### src/rtl/eight_queen_run_controller_if.sv
// Row read-back stream from the run controller to the host.
//   valid : row data valid (controller drives)
//   ready : host accepts the row (host drives)
//   data  : captured row, one-hot column
//   row   : row index of data
//   last  : high with row 7
interface eight_queen_run_controller_if;
  logic       valid;
  logic       ready;
  logic [7:0] data;
  logic [2:0] row;
  logic       last;

  modport master (output valid, data, row, last, input ready);
  modport slave  (input valid, data, row, last, output ready);
endinterface

### src/rtl/eight_queen_run_controller.sv
// Run controller for the stacked eight-queen solver.
// Resets the solver, starts it, waits for done/no_answer under a watchdog,
// captures the 8 solution rows, checks the placement is legal, streams the
// rows to the host and finishes with a one-cycle status pulse.
// Ports:
//   clk, user_reset_n          : clock, asynchronous active-low reset
//   host_req / host_busy       : run request (ignored unless idle) / busy flag
//   sol_reset, sol_start       : solver reset and level start
//   sol_ready, sol_done,
//   sol_no_answer, sol_bus     : solver status and one-hot row bus
//   rd                         : row read-back stream (valid/ready)
//   status, status_valid       : 0=OK 1=NO_ANSWER 2=TIMEOUT 3=INVALID, end pulse
module eight_queen_run_controller #(
  parameter int TIMEOUT_CYCLES = 1000000,
  parameter int TIMEOUT_W      = 20,
  parameter int RESET_CYCLES   = 4
) (
  input  logic                                clk,
  input  logic                                user_reset_n,
  input  logic                                host_req,
  output logic                                host_busy,
  output logic                                sol_reset,
  output logic                                sol_start,
  input  logic                                sol_ready,
  input  logic                                sol_done,
  input  logic                                sol_no_answer,
  input  logic [7:0]                          sol_bus,
  eight_queen_run_controller_if.master        rd,
  output logic [1:0]                          status,
  output logic                                status_valid
);

  localparam int RC_W = (RESET_CYCLES > 1) ? $clog2(RESET_CYCLES) : 1;
  localparam logic [RC_W-1:0]      RST_LAST = RC_W'(RESET_CYCLES - 1);
  localparam logic [TIMEOUT_W-1:0] WD_LAST  = TIMEOUT_W'(TIMEOUT_CYCLES - 1);
  localparam logic [TIMEOUT_W-1:0] WD_ONE   = TIMEOUT_W'(1);

  localparam logic [1:0] ST_OK        = 2'd0;
  localparam logic [1:0] ST_NO_ANSWER = 2'd1;
  localparam logic [1:0] ST_TIMEOUT   = 2'd2;
  localparam logic [1:0] ST_INVALID   = 2'd3;

  typedef enum logic [2:0] {
    IDLE, RST_SOLVER, WAIT_READY, START, CAPTURE, CHECK, STREAM, REPORT
  } state_t;

  state_t              state, next_state;
  logic [RC_W-1:0]     rst_cnt;
  logic [TIMEOUT_W-1:0] wd;
  logic [2:0]          idx;        // capture index, then stream index
  logic [7:0][7:0]     row_buf;
  logic [7:0]          col_mask;
  logic                invalid;
  logic [1:0]          status_q, status_d;

  logic row_onehot, row_collide, capture_en, diag_hit;

  // Column index of a one-hot row; meaningless for non-one-hot rows, which
  // are already flagged invalid during capture.
  function automatic logic [2:0] col_of(input logic [7:0] b);
    col_of = 3'd0;
    for (int k = 0; k < 8; k++)
      if (b[k]) col_of = 3'(k);
  endfunction

  // Two queens share a diagonal when their column distance equals their row distance.
  function automatic logic diag_conflict(input logic [7:0][7:0] rows);
    logic signed [3:0] d;
    logic [3:0]        ad;
    diag_conflict = 1'b0;
    for (int i = 0; i < 7; i++)
      for (int j = i + 1; j < 8; j++) begin
        d  = $signed({1'b0, col_of(rows[i])}) - $signed({1'b0, col_of(rows[j])});
        ad = d[3] ? 4'(-d) : 4'(d);
        if (ad == 4'(j - i)) diag_conflict = 1'b1;
      end
  endfunction

  assign row_onehot  = (sol_bus != 8'd0) && ((sol_bus & (sol_bus - 8'd1)) == 8'd0);
  assign row_collide = |(col_mask & sol_bus);
  // Row 0 is taken in the same cycle done is seen, rows 1..7 in CAPTURE.
  assign capture_en  = ((state == START) && sol_done) || (state == CAPTURE);
  assign diag_hit    = diag_conflict(row_buf);

  // State register
  always_ff @(posedge clk or negedge user_reset_n) begin
    if (!user_reset_n) state <= IDLE;
    else               state <= next_state;
  end

  // Next-state and run result
  always_comb begin
    next_state = state;
    status_d   = status_q;
    case (state)
      IDLE: if (host_req) begin
        next_state = RST_SOLVER;
        status_d   = ST_OK;
      end
      RST_SOLVER: if (rst_cnt == RST_LAST) next_state = WAIT_READY;
      WAIT_READY: begin
        if (sol_ready) next_state = START;
        else if (wd == WD_LAST) begin
          next_state = REPORT;
          status_d   = ST_TIMEOUT;
        end
      end
      START: begin
        if (sol_done) next_state = CAPTURE;
        else if (sol_no_answer) begin
          next_state = REPORT;
          status_d   = ST_NO_ANSWER;
        end else if (wd == WD_LAST) begin
          next_state = REPORT;
          status_d   = ST_TIMEOUT;
        end
      end
      CAPTURE: if (idx == 3'd7) next_state = CHECK;
      CHECK: begin
        if (invalid || diag_hit) begin
          next_state = REPORT;
          status_d   = ST_INVALID;
        end else begin
          next_state = STREAM;
        end
      end
      STREAM: if (rd.ready && (idx == 3'd7)) next_state = REPORT;
      REPORT: next_state = IDLE;
      default: next_state = IDLE;
    endcase
  end

  // Outputs
  always_comb begin
    host_busy    = (state != IDLE);
    sol_reset    = (state == RST_SOLVER);
    sol_start    = (state == START) || (state == CAPTURE);
    status_valid = (state == REPORT);
    rd.valid     = (state == STREAM);
    rd.data      = (state == STREAM) ? row_buf[idx] : 8'd0;
    rd.row       = (state == STREAM) ? idx : 3'd0;
    rd.last      = (state == STREAM) && (idx == 3'd7);
  end

  assign status = status_q;

  // Counters, capture buffer and check flags
  always_ff @(posedge clk or negedge user_reset_n) begin
    if (!user_reset_n) begin
      rst_cnt  <= '0;
      wd       <= '0;
      idx      <= 3'd0;
      row_buf  <= '0;
      col_mask <= 8'd0;
      invalid  <= 1'b0;
      status_q <= ST_OK;
    end else begin
      status_q <= status_d;
      case (state)
        IDLE: if (host_req) begin
          rst_cnt  <= '0;
          idx      <= 3'd0;
          row_buf  <= '0;
          col_mask <= 8'd0;
          invalid  <= 1'b0;
        end
        RST_SOLVER: begin
          rst_cnt <= rst_cnt + RC_W'(1);
          wd      <= '0;
        end
        // Leaving for START restarts the watchdog so START sees a full window.
        WAIT_READY: wd <= sol_ready ? '0 : (wd + WD_ONE);
        START:      wd <= wd + WD_ONE;
        STREAM:     if (rd.ready) idx <= idx + 3'd1;
        default: ;
      endcase
      // idx wraps 7 -> 0 after the last capture, ready for streaming.
      if (capture_en) begin
        row_buf[idx] <= sol_bus;
        idx          <= idx + 3'd1;
        col_mask     <= col_mask | sol_bus;
        if (!row_onehot || row_collide) invalid <= 1'b1;
      end
    end
  end

endmodule

### src/flat_wrapper.sv
// flat-port wrapper written by rule: the top's interface ports become plain ports
module eight_queen_run_controller_flat 
#(
  parameter int TIMEOUT_CYCLES = 1000000,
  parameter int TIMEOUT_W      = 20,
  parameter int RESET_CYCLES   = 4
)
  (clk, user_reset_n, host_req, host_busy, sol_reset, sol_start, sol_ready, sol_done, sol_no_answer, sol_bus, status, status_valid, rd_valid, rd_data, rd_row, rd_last, rd_ready);
  eight_queen_run_controller_if rd_i ();
  input  logic clk;
  input  logic user_reset_n;
  input  logic host_req;
  output logic host_busy;
  output logic sol_reset;
  output logic sol_start;
  input  logic sol_ready;
  input  logic sol_done;
  input  logic sol_no_answer;
  input  logic [7:0] sol_bus;
  output logic [1:0] status;
  output logic status_valid;
  output wire logic [$bits(rd_i.valid)-1:0] rd_valid;
  output wire logic [$bits(rd_i.data)-1:0] rd_data;
  output wire logic [$bits(rd_i.row)-1:0] rd_row;
  output wire logic [$bits(rd_i.last)-1:0] rd_last;
  input wire logic [$bits(rd_i.ready)-1:0] rd_ready;
  assign rd_valid = rd_i.valid;
  assign rd_data = rd_i.data;
  assign rd_row = rd_i.row;
  assign rd_last = rd_i.last;
  assign rd_i.ready = rd_ready;
  eight_queen_run_controller #(.TIMEOUT_CYCLES(TIMEOUT_CYCLES), .TIMEOUT_W(TIMEOUT_W), .RESET_CYCLES(RESET_CYCLES)) u_core (.clk(clk), .user_reset_n(user_reset_n), .host_req(host_req), .host_busy(host_busy), .sol_reset(sol_reset), .sol_start(sol_start), .sol_ready(sol_ready), .sol_done(sol_done), .sol_no_answer(sol_no_answer), .sol_bus(sol_bus), .rd(rd_i), .status(status), .status_valid(status_valid));
endmodule
### config.mk
export PLATFORM = asap7
export DESIGN_NAME = eight_queen_run_controller_flat
export DESIGN_NICKNAME = d
export VERILOG_FILES = /design/src/rtl/eight_queen_run_controller_if.sv /design/src/rtl/eight_queen_run_controller.sv /design/src/flat_wrapper.sv
export SDC_FILE = /design/constraint.sdc
export NUM_CORES = 1
export LEC_CHECK = 0
export BUFFER_PORTS_ARGS = -buffer_cell BUFx2_ASAP7_75t_R
export CAP_MARGIN = 0
export CORE_UTILIZATION = 50
export CORNER = TC
export DETAILED_ROUTE_END_ITERATION = 8
export GPL_TIMING_DRIVEN = 1
export PLACE_DENSITY_LB_ADDON = 0.08
export SETUP_SLACK_MARGIN = 50.0
export SKIP_CTS_REPAIR_TIMING = 1
export SYNTH_ARGS = -nofsm -noshare
export SYNTH_HDL_FRONTEND = slang
export SYNTH_SLANG_ARGS = --single-unit
### constraint.sdc
# times in ps, capacitances in fF
create_clock -name clk -period 520 [get_ports clk]
set_input_delay 26 -clock clk [delete_from_list [all_inputs] [get_ports clk]]
set_output_delay 26 -clock clk [all_outputs]
set_load 0.5 [all_outputs]
## After elaboration in Yosys (flattened, before gate mapping)

Index checks and enable logic that the tools add are counted.

| word-level totals | value |
|---|---|
| bits in registers | 103 |

| cells by class | value |
|---|---|
| magnitude comparators | 2 |
| add/sub/neg operators | 60 |
| equality and inequality tests | 47 |
| bitwise logic cells | 3 |
| muxes and demuxes | 153 |
| reduce and logical (&&, ||, !) cells | 26 |

Operators by type and width:

| operator | count |
|---|---|
| $mux W64 | 3 |
| $mux W3 | 46 |
| $mux W4 | 28 |
| $neg A4 Y4 | 28 |
| $sub A3 B3 Y4 | 28 |
| $bwmux W64 | 1 |
| $pmux W20 S3 | 1 |
| $mux W8 | 6 |
| $eq A4 B2 Y1 const B | 11 |
| $mux W1 | 41 |
| $eq A4 B3 Y1 const B | 10 |
| $mux W2 | 20 |
| $eq A4 B1 Y1 const B | 7 |
| $bmux W8 S3 | 1 |
| $demux W8 S3 | 1 |
| $pmux W3 S8 | 1 |
| $add A20 B1 Y20 const B | 1 |
| $eq A20 B20 Y1 const B | 1 |
| $mux W20 | 1 |
| $and A8 B8 Y8 | 2 |
| $eq A3 B3 Y1 const B | 5 |
| $reduce_bool A3 Y1 | 3 |
| $logic_not A8 Y1 | 1 |
| $ne A2 B2 Y1 const B | 4 |
| 27 further kinds | 40 |

## Depth between registers and ports, before layout

Gate-level depths: netlist of the first run.

| logic depth | value |
|---|---|
| word-level depth | 42 |
| depth in mapped cells | 14 |

## Least setup slack after synthesis of the first run

Ideal clock, no wire load.

| timing | value |
|---|---|
| path kind | register -> register |
| from | register u_core.row_buf[63] in the netlist's numbering |
| to | register u_core.state[0] |
| cell stages (with the launch flop) | 14 |
| setup time | 8.7 ps |
| path slack | 11.5 ps |
| path buffers | 0 |
| clock period less this slack | 508.5 ps |
| required time | 511.3 ps |
| arrival time | 499.8 ps |
| cell sequence | DFFASRHQNx1 > INVx1 > AO21x1 > AO21x1 > NAND2x1 > FAx1 > XNOR2x2 > AND2x2 > OR3x1 > AO32x1 > OR3x1 > OR4x1 > OR4x1 > AO32x1 |

| between the ends | value |
|---|---|
| cells in the longest elaborated chain, start to end | 30 |

RTL lines:

| item | line | text |
|---|---|---|
| start, declared | eight_queen_run_controller.sv:51 | `logic [7:0][7:0] row_buf;` |
| start signal, assigned by index | eight_queen_run_controller.sv:179 | `row_buf[idx] <= sol_bus;` |
| $mux W3 * | eight_queen_run_controller.sv:63 | `if (b[k]) col_of = 3'(k);` |
| $sub A3 B3 Y4 | eight_queen_run_controller.sv:73 | `d = $signed({1'b0, col_of(rows[i])}) - $signed({1'b0, col_of(rows[j])});` |
| $neg A4 Y4 | eight_queen_run_controller.sv:74 | `ad = d[3] ? 4'(-d) : 4'(d);` |
| $mux W4 | eight_queen_run_controller.sv:74 |  |
| $eq A4 B3 Y1 | eight_queen_run_controller.sv:75 | `if (ad == 4'(j - i)) diag_conflict = 1'b1;` |
| $mux W1 (21 in a row) | eight_queen_run_controller.sv:75 |  |
| $mux W1 * | eight_queen_run_controller.sv:75 |  |
| $logic_or A1 B1 Y1 * | eight_queen_run_controller.sv:120 | `if (invalid \|\| diag_hit) begin` |
| $mux W1 * | eight_queen_run_controller.sv:120 |  |
| $pmux W3 S8 * | eight_queen_run_controller.sv:95 | `case (state)` |
| end signal, assigned | eight_queen_run_controller.sv:88 | `else state <= next_state;` |
| end, declared | eight_queen_run_controller.sv:47 | `state_t state, next_state;` |

Every way passes the cells marked *; elsewhere a longest branch is shown, timed or not.
A chain may end at the register's enable or synchronous reset.

## Worst setup path in the final report of the first run

| timing | value |
|---|---|
| from | register u_core.row_buf[13] in the netlist's numbering |
| to | register u_core.state[0] |

| between the ends | value |
|---|---|
| cells in the longest elaborated chain, start to end | 38 |

RTL lines:

| item | line |
|---|---|
| $mux W3 * (3 in a row) | eight_queen_run_controller.sv:63 |
| $sub A3 B3 Y4 | eight_queen_run_controller.sv:73 |
| $neg A4 Y4 | eight_queen_run_controller.sv:74 |
| $mux W4 | eight_queen_run_controller.sv:74 |
| $eq A4 B1 Y1 | eight_queen_run_controller.sv:75 |
| $mux W1 (12 in a row) | eight_queen_run_controller.sv:75 |
| $mux W1 * (16 in a row) | eight_queen_run_controller.sv:75 |
| $logic_or A1 B1 Y1 * | eight_queen_run_controller.sv:120 |
| $mux W1 * | eight_queen_run_controller.sv:120 |
| $pmux W3 S8 * | eight_queen_run_controller.sv:95 |

Marked as above.

==> results of run 1 <==
## final timing paths
path	start	endpoint	slack (ps)	cells after the start
setup / recovery	u_core.row_buf[13]	u_core.state[0]	19	12
hold / removal	user_reset_n	u_core.state[2]	0.9	2
setup reg to reg	u_core.row_buf[13]	u_core.state[0]	19	12
hold reg to reg	u_core.col_mask[1]	u_core.col_mask[1]	59	1
max in group asynchronous	user_reset_n	u_core.row_buf[14]	392	3
min in group clk	sol_ready	u_core.state[2]	8	4
## worst max-delay path: stages, from the launching register on
cell and delay, ps:
DFFASRHQNx1 84, AND2x2 38, AOI21x1 31, INVx2 22
FAx1 62, BUFx3 26, XOR2x2 33, OA211x2 26
OAI22x1 12, AO221x1 31, OR5x1 45, OR4x1 48
AO32x1 36
## metrics by stage
step | cells | area [um2] | hold slack (ps) | util, % | worst slack [ps]
finish | 1196 | 130 | 0.947 | 56.2 | 18.9
global route | 1196 | 130 | 3.45 | 56.2 | 3.62
floorplan | 1046 | 123 | 4.84 | - | 20.8
detailed placement | 1152 | 126 | 60.7 | 54.4 | 5.02
global placement | 1152 | 126 | 60.1 | 54.4 | 14.6
CTS | 1167 | 128 | -14.4 | 55.1 | 2.61
## cell type report
| class | count | area [um2] | share of cell area (%) |
|---|---|---|---|
| clock buffers | 11 | 1.27 | 0.973 |
| clock inverters | 4 | 0.365 | 0.280 |
| tie cells | 103 | 4.51 | 3.46 |
| well taps | 112 | 3.27 | 2.51 |
| flip-flops and latches | 103 | 39.0 | 30.0 |
| multi-input cells | 667 | 69.8 | 53.6 |
| inverters | 109 | 4.91 | 3.77 |
| repair buffers | 87 | 7.16 | 5.49 |
## flip-flops by register name, indices dropped and copies added, names as in the netlist
| signal | flops |
|---|---|
| u_core.row_buf | 64 |
| u_core.wd | 20 |
| u_core.col_mask | 8 |
| u_core.idx | 3 |
| u_core.state | 3 |
| u_core.rst_cnt | 2 |
| u_core.status | 2 |
| u_core.invalid | 1 |
## layout by cell type, fill, tap and decap left out, drive strengths merged
cell,count
FA,4
AO222,1
AND5,1
MAJ,2
OA22,2
NOR2,22
OAI22,3
INV,113
AND3,40
OR5,6
NAND2,83
OA21,67
OR4,18
AND2,35
TIEHI,103
OA211,64
AOI22,1
DFFASRHQN,103
NAND3,1
AO32,9
NOR3,1
BUF,98
OAI21,58
AO21,81
AO33,1
XNOR2,28
OR3,61
XOR2,13
AOI21,21
OR2,8
AO22,3
AOI211,2
AO221,7
AND4,24
## cells by family after synthesis
logic type | count (synthesis) | share of synthesized area [%]
compound gates | 320 | 29.2
simple gates | 300 | 23.1
buf+inv | 173 | 8.26
flops | 103 | 32.9
xor+xnor | 41 | 5.56
fa+ha+maj | 6 | 0.910
other cells | 1 | 0.0369
## routing by layer
metal,part of all wire (%),GRT usage [%],up-vias,routed length (um)
M4,9.8,2.37,87,280
M7,0,0,-,0
M5,2.7,2.93,0,78
M3,52,23.7,638,1490
M2,35,26.4,5209,1010
M6,0,0,0,0
M1,-,-,3463,-
==> run metrics, run 1 <==
Crit. End Element flip-flop; DRT Pass-1 Iters 4; syn_area_per_cell 0.126 um2; total CTS buffers 9; FMAX 2.00 GHz; DRC viols 0; yosys warns 1; CTS clk-pin slew, worst paths 32 ps; DP HPWL 2.07 mm; core area 232 um2; grt ovf 0; Ports 34; FILL cells 1340; die area 303 um2; Initial Utilization 51.2%; final max-slew violation count 0; CTS tree built; Synth Flop Type DFFASRHQNx1; FF+latch count, synth 103; final setup violating endpoints 0; Min Clock Period, post-route 501 ps; Clock Sink Count 103; Mapped Cells 944; first-pass GRT wire length 4.38 mm; Nets 1099; WS Path Type flip-flop to flip-flop; post-synthesis sequential area ratio 32.9%; top-count cell post-synth DFFASRHQNx1; Skew-Pair Late Insertion Delay 69 ps; async set-reset flop share out of synthesis 100%; Site Rows 56; setup TNS 0 ps; worst-margin pin slew 187 ps; global placement routability congestion 0.647; share of cells above drive strength 1 30.7%; WL final 2.86 mm; synth cell count leaders DFFASRHQNx1, INVx1, NAND2x1; Max-cap violations 0; WL/cell 2.39 um; Mapped Area 119 um2; CTS H-tree lvls 3; CP arrival 566 ps; antenna viol nets, final 0; number of global-route vias before repair 8051; DIE HEIGHT 17.4 um; PortBufs 33; RSZ-0062 raised after global routing true; Slew headroom 41.5%; Via density 7.86; Critical Path Source Type flip-flop; die width 17.4 um; Area Growth Syn to Fin 9.87%; period utilization 96.4%; largest net degree at the start of global routing 76; Longest Clk Path Bufs 2; n_diodes 0; worst hold path class primary input to asynchronous set/reset pin; Final Skew 5.92 ps; run status finished, final reports clean; Yosys cell types 44; Vias 9397; Fin. Hold Viols 0; Critical Path RT 584 ps; worst-path fanout max 7; synth top area cells DFFASRHQNx1, OA211x2, NAND2x1; post-synth top area share 32.9%; clk root buf BUFx4; area leader, netlist DFFASRHQNx1; Total GRT Usage 11.4%; DR iter-0 viols 266
Power of run 1 is not shown: default switching activity piles up to over one toggle a cycle in this logic, so the estimate is an artifact.
==> inputs of run 2 (changes only) <==
Settings changed: CAP_MARGIN 0 to 20, CORE_MARGIN set to 1.2.
==> run 2 against run 1 <==
Net effect: final area grew 1.2%; setup slack improved by 7.8 ps; via count is 0.95% higher; cell count up 1.0%; largest cell class unchanged.
==> run metrics, run 2 (synthesized netlist as in run 1, its figures left out) <==
share of cells above drive strength 1 31.6% (+0.85 points); Vias 9486 (+0.95%); CTS clk-pin slew, worst paths 32 ps (about the same); r2r worst-path depth 12 (unchanged); die area 317 um2 (+4.6%); antenna viol nets, final 0 (unchanged); Final Skew 6.87 ps (+0.954 ps); final max-slew violation count 0 (unchanged); Longest Clk Path Bufs 2 (unchanged); DRT Pass-1 Iters 5 (+1); number of global-route vias before repair 7971 (-0.99%); DR iter-0 viols 261 (-1.9%); Slew headroom 15.0% (-26 points); CTS H-tree lvls 3 (unchanged); core area 232 um2 (unchanged); worst r2r src u_core.row_buf[58]; RSZ-0062 raised after global routing true; DRC viols 0 (unchanged); CP arrival 557 ps (-9 ps); first-pass GRT wire length 4.45 mm (+1.6%); Critical Path RT 584 ps (about the same); FMAX 2.03 GHz (+1.6%); Hold Crit Endpoint u_core.wd[0]; WL/cell 2.43 um (+1.4%); Hold Path Depth 4; Nets 1110 (+1.0%); Hold Startpoint sol_ready; Initial Utilization 51.2% (unchanged); Final Cell Area 132 um2 (+1.2%); Clock Sink Count 103 (unchanged); worst-path fanout max 5 (-2); Via density 7.85 (about the same); max reg flops 64 (unchanged); PortBufs 33 (unchanged); Crit. End Element flip-flop; period utilization 94.9% (-1.5 points); grt ovf 0 (unchanged); WS Path Type flip-flop to flip-flop; global placement routability congestion 0.611 (-5.5%); setup TNS 0 ps (unchanged); final setup violating endpoints 0 (unchanged); Area Growth Syn to Fin 11.1%; Min Clock Period, post-route 493 ps (-7.82 ps); WL final 2.93 mm (+2.4%); worst-margin pin slew 272 ps (+84.8 ps); n_diodes 0 (unchanged); most flop-heavy register u_core.row_buf; Site Rows 56 (unchanged); clk root buf BUFx4; Total GRT Usage 10.9% (-0.50 points); Fin. Hold Viols 0 (unchanged); Critical Path Source Type flip-flop; run status finished, final reports clean; Ports 34 (unchanged); biggest regs u_core.row_buf: 64 flops, u_core.wd: 20 flops, u_core.col_mask: 8 flops; DP HPWL 2.11 mm (+2.0%); largest net degree at the start of global routing 76 (unchanged); total CTS buffers 9 (unchanged); area post-placement 126 um2 (+0.21%); FF-to-FF End u_core.state[0]; CTS tree built; Skew-Pair Late Insertion Delay 70 ps (+2 ps); die width 17.8 um (+2.3%); FILL cells 1323 (-1.3%); Max-cap violations 0 (unchanged); commonest non-fill, non-tap cells in the layout DFFASRHQNx1, TIEHIx1, INVx1; DIE HEIGHT 17.8 um (+2.3%); worst hold path class primary input to flip-flop; Worst R2R Setup Slack 27 ps (+8 ps)
run 2: cell types whose count changed in the layout (fill, tap and decap cells not counted), moves of 2 or more:
| cell | change |
|---|---|
| BUFx3 | +10 |
| BUFx8 | -2 |
| BUFx10 | +2 |
| INVx4 | +2 |
| BUFx2 | +2 |
run 2: cell type report:
type                       instances  area [um2]  share of cell area, %
tie                              103        4.51                   3.42
timing repair buffer              98        8.03                   6.09
inverter                         109        4.93                   3.74
clock buffer                      11        1.33                   1.01
multi-input combinational        667        69.8                   53.0
sequential                       103        39.0                   29.6
clock inverter                     5       0.919                  0.697
tap                              112        3.27                   2.48
run 2: how the worst max path moves through the flow:
stage / endpoint / slack (ps) / cells past startpoint / start
5_1_grt: u_core.state[0] / 12 / 13 / u_core.row_buf[62]
4_1_cts: u_core.state[0] / 0.4 / 13 / u_core.row_buf[62]
3_5_place_dp: u_core.state[0] / 6 / 13 / u_core.row_buf[62]
6_report: u_core.state[0] / 27 / 12 / u_core.row_buf[58]
2_1_floorplan: u_core.state[0] / 21 / 13 / u_core.row_buf[63]
3_3_place_gp: u_core.state[0] / 17 / 13 / u_core.row_buf[62]
run 2: per-stage QoR:
stage          util, %  hold slack [ps]  cells  setup slack, ps
3_5_place_dp      54.5             60.8   1155             6.10
6_report          56.9             4.92   1208             26.7
4_1_cts           55.5            -15.3   1171            0.433
3_3_place_gp      54.5             60.0   1155             16.8
5_1_grt           56.9             2.67   1208             12.4
2_1_floorplan        -             4.84   1046             20.8
run 2: critical path, stage by stage, from the launching register on:
cell and delay (ps):
DFFASRHQNx1 80, AO21x1 37, AO21x2 36, NAND2x2 16, FAx1 59, XNOR2x2 43, AND2x2 19, OR3x1 26
AO32x1 30, OR3x1 27, OR4x1 34, OR4x1 44, AO32x1 35
run 2: layer usage:
metal	vias up	global-route usage, %	wire [um]
M1	3486	-	-
M2	5354	26.3	1090
M3	612	22.6	1520
M4	34	2.11	276
M5	0	1.82	40
M6	0	0	0
M7	-	0	0
Power of run 2 is left out for the same reason.
==> inputs of run 3 (changes only) <==
Settings changed: ABC_AREA set to 1.
Clock period 520 ps to 410 ps, I/O delays scaled along.
==> run 3 against run 2 <==
Net effect: the flow now finishes with violations (negative setup slack); cell count is 23% higher; hold slack better by 1.2 ps; non-clock buffer count rose by 88; critical path depth increased by 4; via count up 9.8%; sequential share of layout area shrank 4.1 points; global-route usage is 0.16 points higher; first-iteration DRC count is 11% lower; critical path type unchanged; register-to-register slack lost 34 ps; highest routed layer unchanged.
==> run metrics, run 3 <==
Synth Flop Type DFFASRHQNx1; post-synth top area share 30.1% (-2.8 points); Final Skew 5.03 ps (-1.85 ps); Crit. End Element flip-flop; core area 255 um2 (+10%); die area 342 um2 (+8.1%); die width 18.5 um (+4.0%); WL M4 279 um (+1.1%); first-pass GRT wire length 4.82 mm (+8.3%); PD cells 20500 nW/um2; FF+latch count, synth 103 (unchanged); final setup violating endpoints 3 (+3); clk root buf BUFx4; top-count cell post-synth NAND2x1; Critical Path RT 459 ps (-124 ps); Ports 34 (unchanged); number of global-route vias before repair 9110 (+14%); M2 WL 1.14 mm (+4.6%); Crit. Startpoint u_core.row_buf[37]; DRT Pass-1 Iters 4 (-1); Post-Place Worst Slack -27.9 ps (-34.0 ps); Yosys cell types 40 (-9.1%); CTS H-tree lvls 3 (unchanged); area post-placement 148 um2 (+17%); WS Path Type flip-flop to flip-flop; area leader, netlist DFFASRHQNx1; Max-cap violations 0 (unchanged); commonest non-fill, non-tap cell in the layout NAND2x1; Slew headroom 60.0% (+45 points); Leakage 127 nW; setup TNS -13.6 ps (-13.6 ps); run status complete, but fails checks; DRC viols 0 (unchanged); worst-path fanout max 6 (+1); DIE HEIGHT 18.5 um (+4.0%); FILL cells 1499 (+13%); Initial Utilization 50.8% (-0.39 points); Nets 1377 (+24%); final max-slew violation count 0 (unchanged); Setup crit end u_core.status[0]; CP arrival 466 ps (-91 ps); Skew-Pair Late Insertion Delay 67 ps (-3 ps); FMAX 2.40 GHz (+18%); CTS tree built; Total GRT Usage 11.0% (+0.16 points); PortBufs 33 (unchanged); failing checks negative setup slack; n_diodes 0 (unchanged); Mapped Area 130 um2 (+9.3%); Vias 10400 (+9.8%); Longest Clk Path Bufs 2 (unchanged); Critical Path Source Type flip-flop; biggest regs u_core.row_buf: 64 flops, u_core.wd: 20 flops, u_core.col_mask: 8 flops; Min Clock Period, post-route 417 ps (-76.3 ps); Worst VDD drop 11.4 mV; yosys warns 1 (unchanged); Site Rows 59 (+5.4%); synth top area cells DFFASRHQNx1, NAND2x1, NOR2x1; max reg flops 64 (unchanged); r2r worst-path depth 16 (+4); worst-margin pin slew 128 ps (-144 ps); Setup WS post-layout -7.02 ps (-33.7 ps); largest net degree at the start of global routing 56 (-26%); DP HPWL 2.51 mm (+19%); grt ovf 0 (unchanged); synth cell count leaders NAND2x1, INVx1, NOR2x1; syn_area_per_cell 0.119 um2 (-5.5%); most flop-heavy register u_core.row_buf; commonest non-fill, non-tap cells in the layout NAND2x1, INVx1, NOR2x1; FF-to-FF End u_core.status[0]; Mapped Cells 1092 (+16%); total CTS buffers 9 (unchanged); Worst R2R Setup Slack -7 ps (-34 ps); Clock Sink Count 103 (unchanged); Area Growth Syn to Fin 18.1%; period utilization 102% (+6.8 points); worst hold path class primary input to flip-flop; CTS clk-pin slew, worst paths 31 ps (about the same); post-synthesis sequential area ratio 30.1% (-2.8 points); DR iter-0 viols 232 (-11%); global placement routability congestion 0.566 (-7.4%); share of cells above drive strength 1 25.5% (-6.0 points); RSZ-0062 raised after global routing true; Fin. Hold Viols 0 (unchanged); Detail Route M3 WL 1.69 mm (+11%); Final Cell Area 153 um2 (+16%); worst r2r src u_core.row_buf[37]; Via density 7.04 (-10%); WL/cell 2.13 um (-12%); WL final 3.16 mm (+7.8%); async set-reset flop share out of synthesis 100% (unchanged); antenna viol nets, final 0 (unchanged)
-- run 3: cells by family after synthesis --
| kind of cell | count (synthesis) | synth area share, % |
|---|---|---|
| compound gates | 251 | 21.6 |
| simple gates | 508 | 36.1 |
| buf+inv | 193 | 7.71 |
| xor+xnor | 27 | 3.36 |
| fa+ha+maj | 9 | 1.14 |
| other cells | 1 | 0.0337 |
| flops | 103 | 30.1 |
-- run 3: where the power goes --
part | internal, mW | switching [mW]
registers | 0.351 | 0.0718
logic | 1.13 | 1.43
clock network | 0.0655 | 0.0975
-- run 3: how the worst min path moves through the flow --
| stage | from | to | slack, ps | cells past startpoint |
|---|---|---|---|---|
| 2_1_floorplan | user_reset_n | u_core.col_mask[0] | -0.7 | 0 |
| 3_3_place_gp | sol_no_answer | u_core.status[0] | 52 | 3 |
| 3_5_place_dp | user_reset_n | u_core.row_buf[35] | 53 | 1 |
| 4_1_cts | sol_no_answer | u_core.status[0] | -27 | 3 |
| 5_1_grt | sol_bus[0] | u_core.row_buf[32] | 3 | 3 |
| 6_report | sol_bus[5] | u_core.row_buf[37] | 6 | 3 |
-- run 3: area by class of cell --
type | count | area (um2) | area share (%)
sequential | 103 | 39.0 | 25.5
clock inverter | 2 | 0.175 | 0.114
multi-input combinational | 796 | 81.1 | 52.9
clock buffer | 14 | 1.49 | 0.971
tap | 118 | 3.44 | 2.25
timing repair buffer | 186 | 16.2 | 10.6
inverter | 159 | 7.23 | 4.72
tie | 103 | 4.51 | 2.94
-- run 3: worst max-delay path, cell delays in order, from the launching register on --
cell and delay (ps):
DFFASRHQNx1 84, NAND2x1 26, NOR2x1 15, OAI21x1 19
NAND2x1 15, FAx1 53, INVx1 22, OAI21x1 14
NAND2x1 15, NAND3x1 13, NAND2x1 15, NOR2x1 13
NAND3x1 19, NOR2x1 17, NAND2x2 22, AOI21x1 17
AOI21x1 14
-- run 3: per-stage QoR --
stage | utilization (%) | total power, mW | hold slack, ps | std cells
after global routing | 60.0 | 3.27 | 3.31 | 1481
after global placement | 58.0 | 2.92 | 51.9 | 1430
final | 60.0 | 3.14 | 6.13 | 1481
after floorplan | - | 2.43 | -0.663 | 1194
after detailed placement | 58.0 | 2.93 | 52.8 | 1430
after CTS | 58.6 | 3.09 | -26.6 | 1446
-- run 3: per-layer routing --
metal  up-vias  share of wire [%]  track usage [%]
M1        4003                  -                -
M2        5768                 36             25.2
M3         601                 54             24.6
M4          47                8.8             1.70
M5           0                1.5             1.61
M6           0                  0                0
M7           -                  0                0
Power figures use the tool's default switching activity.
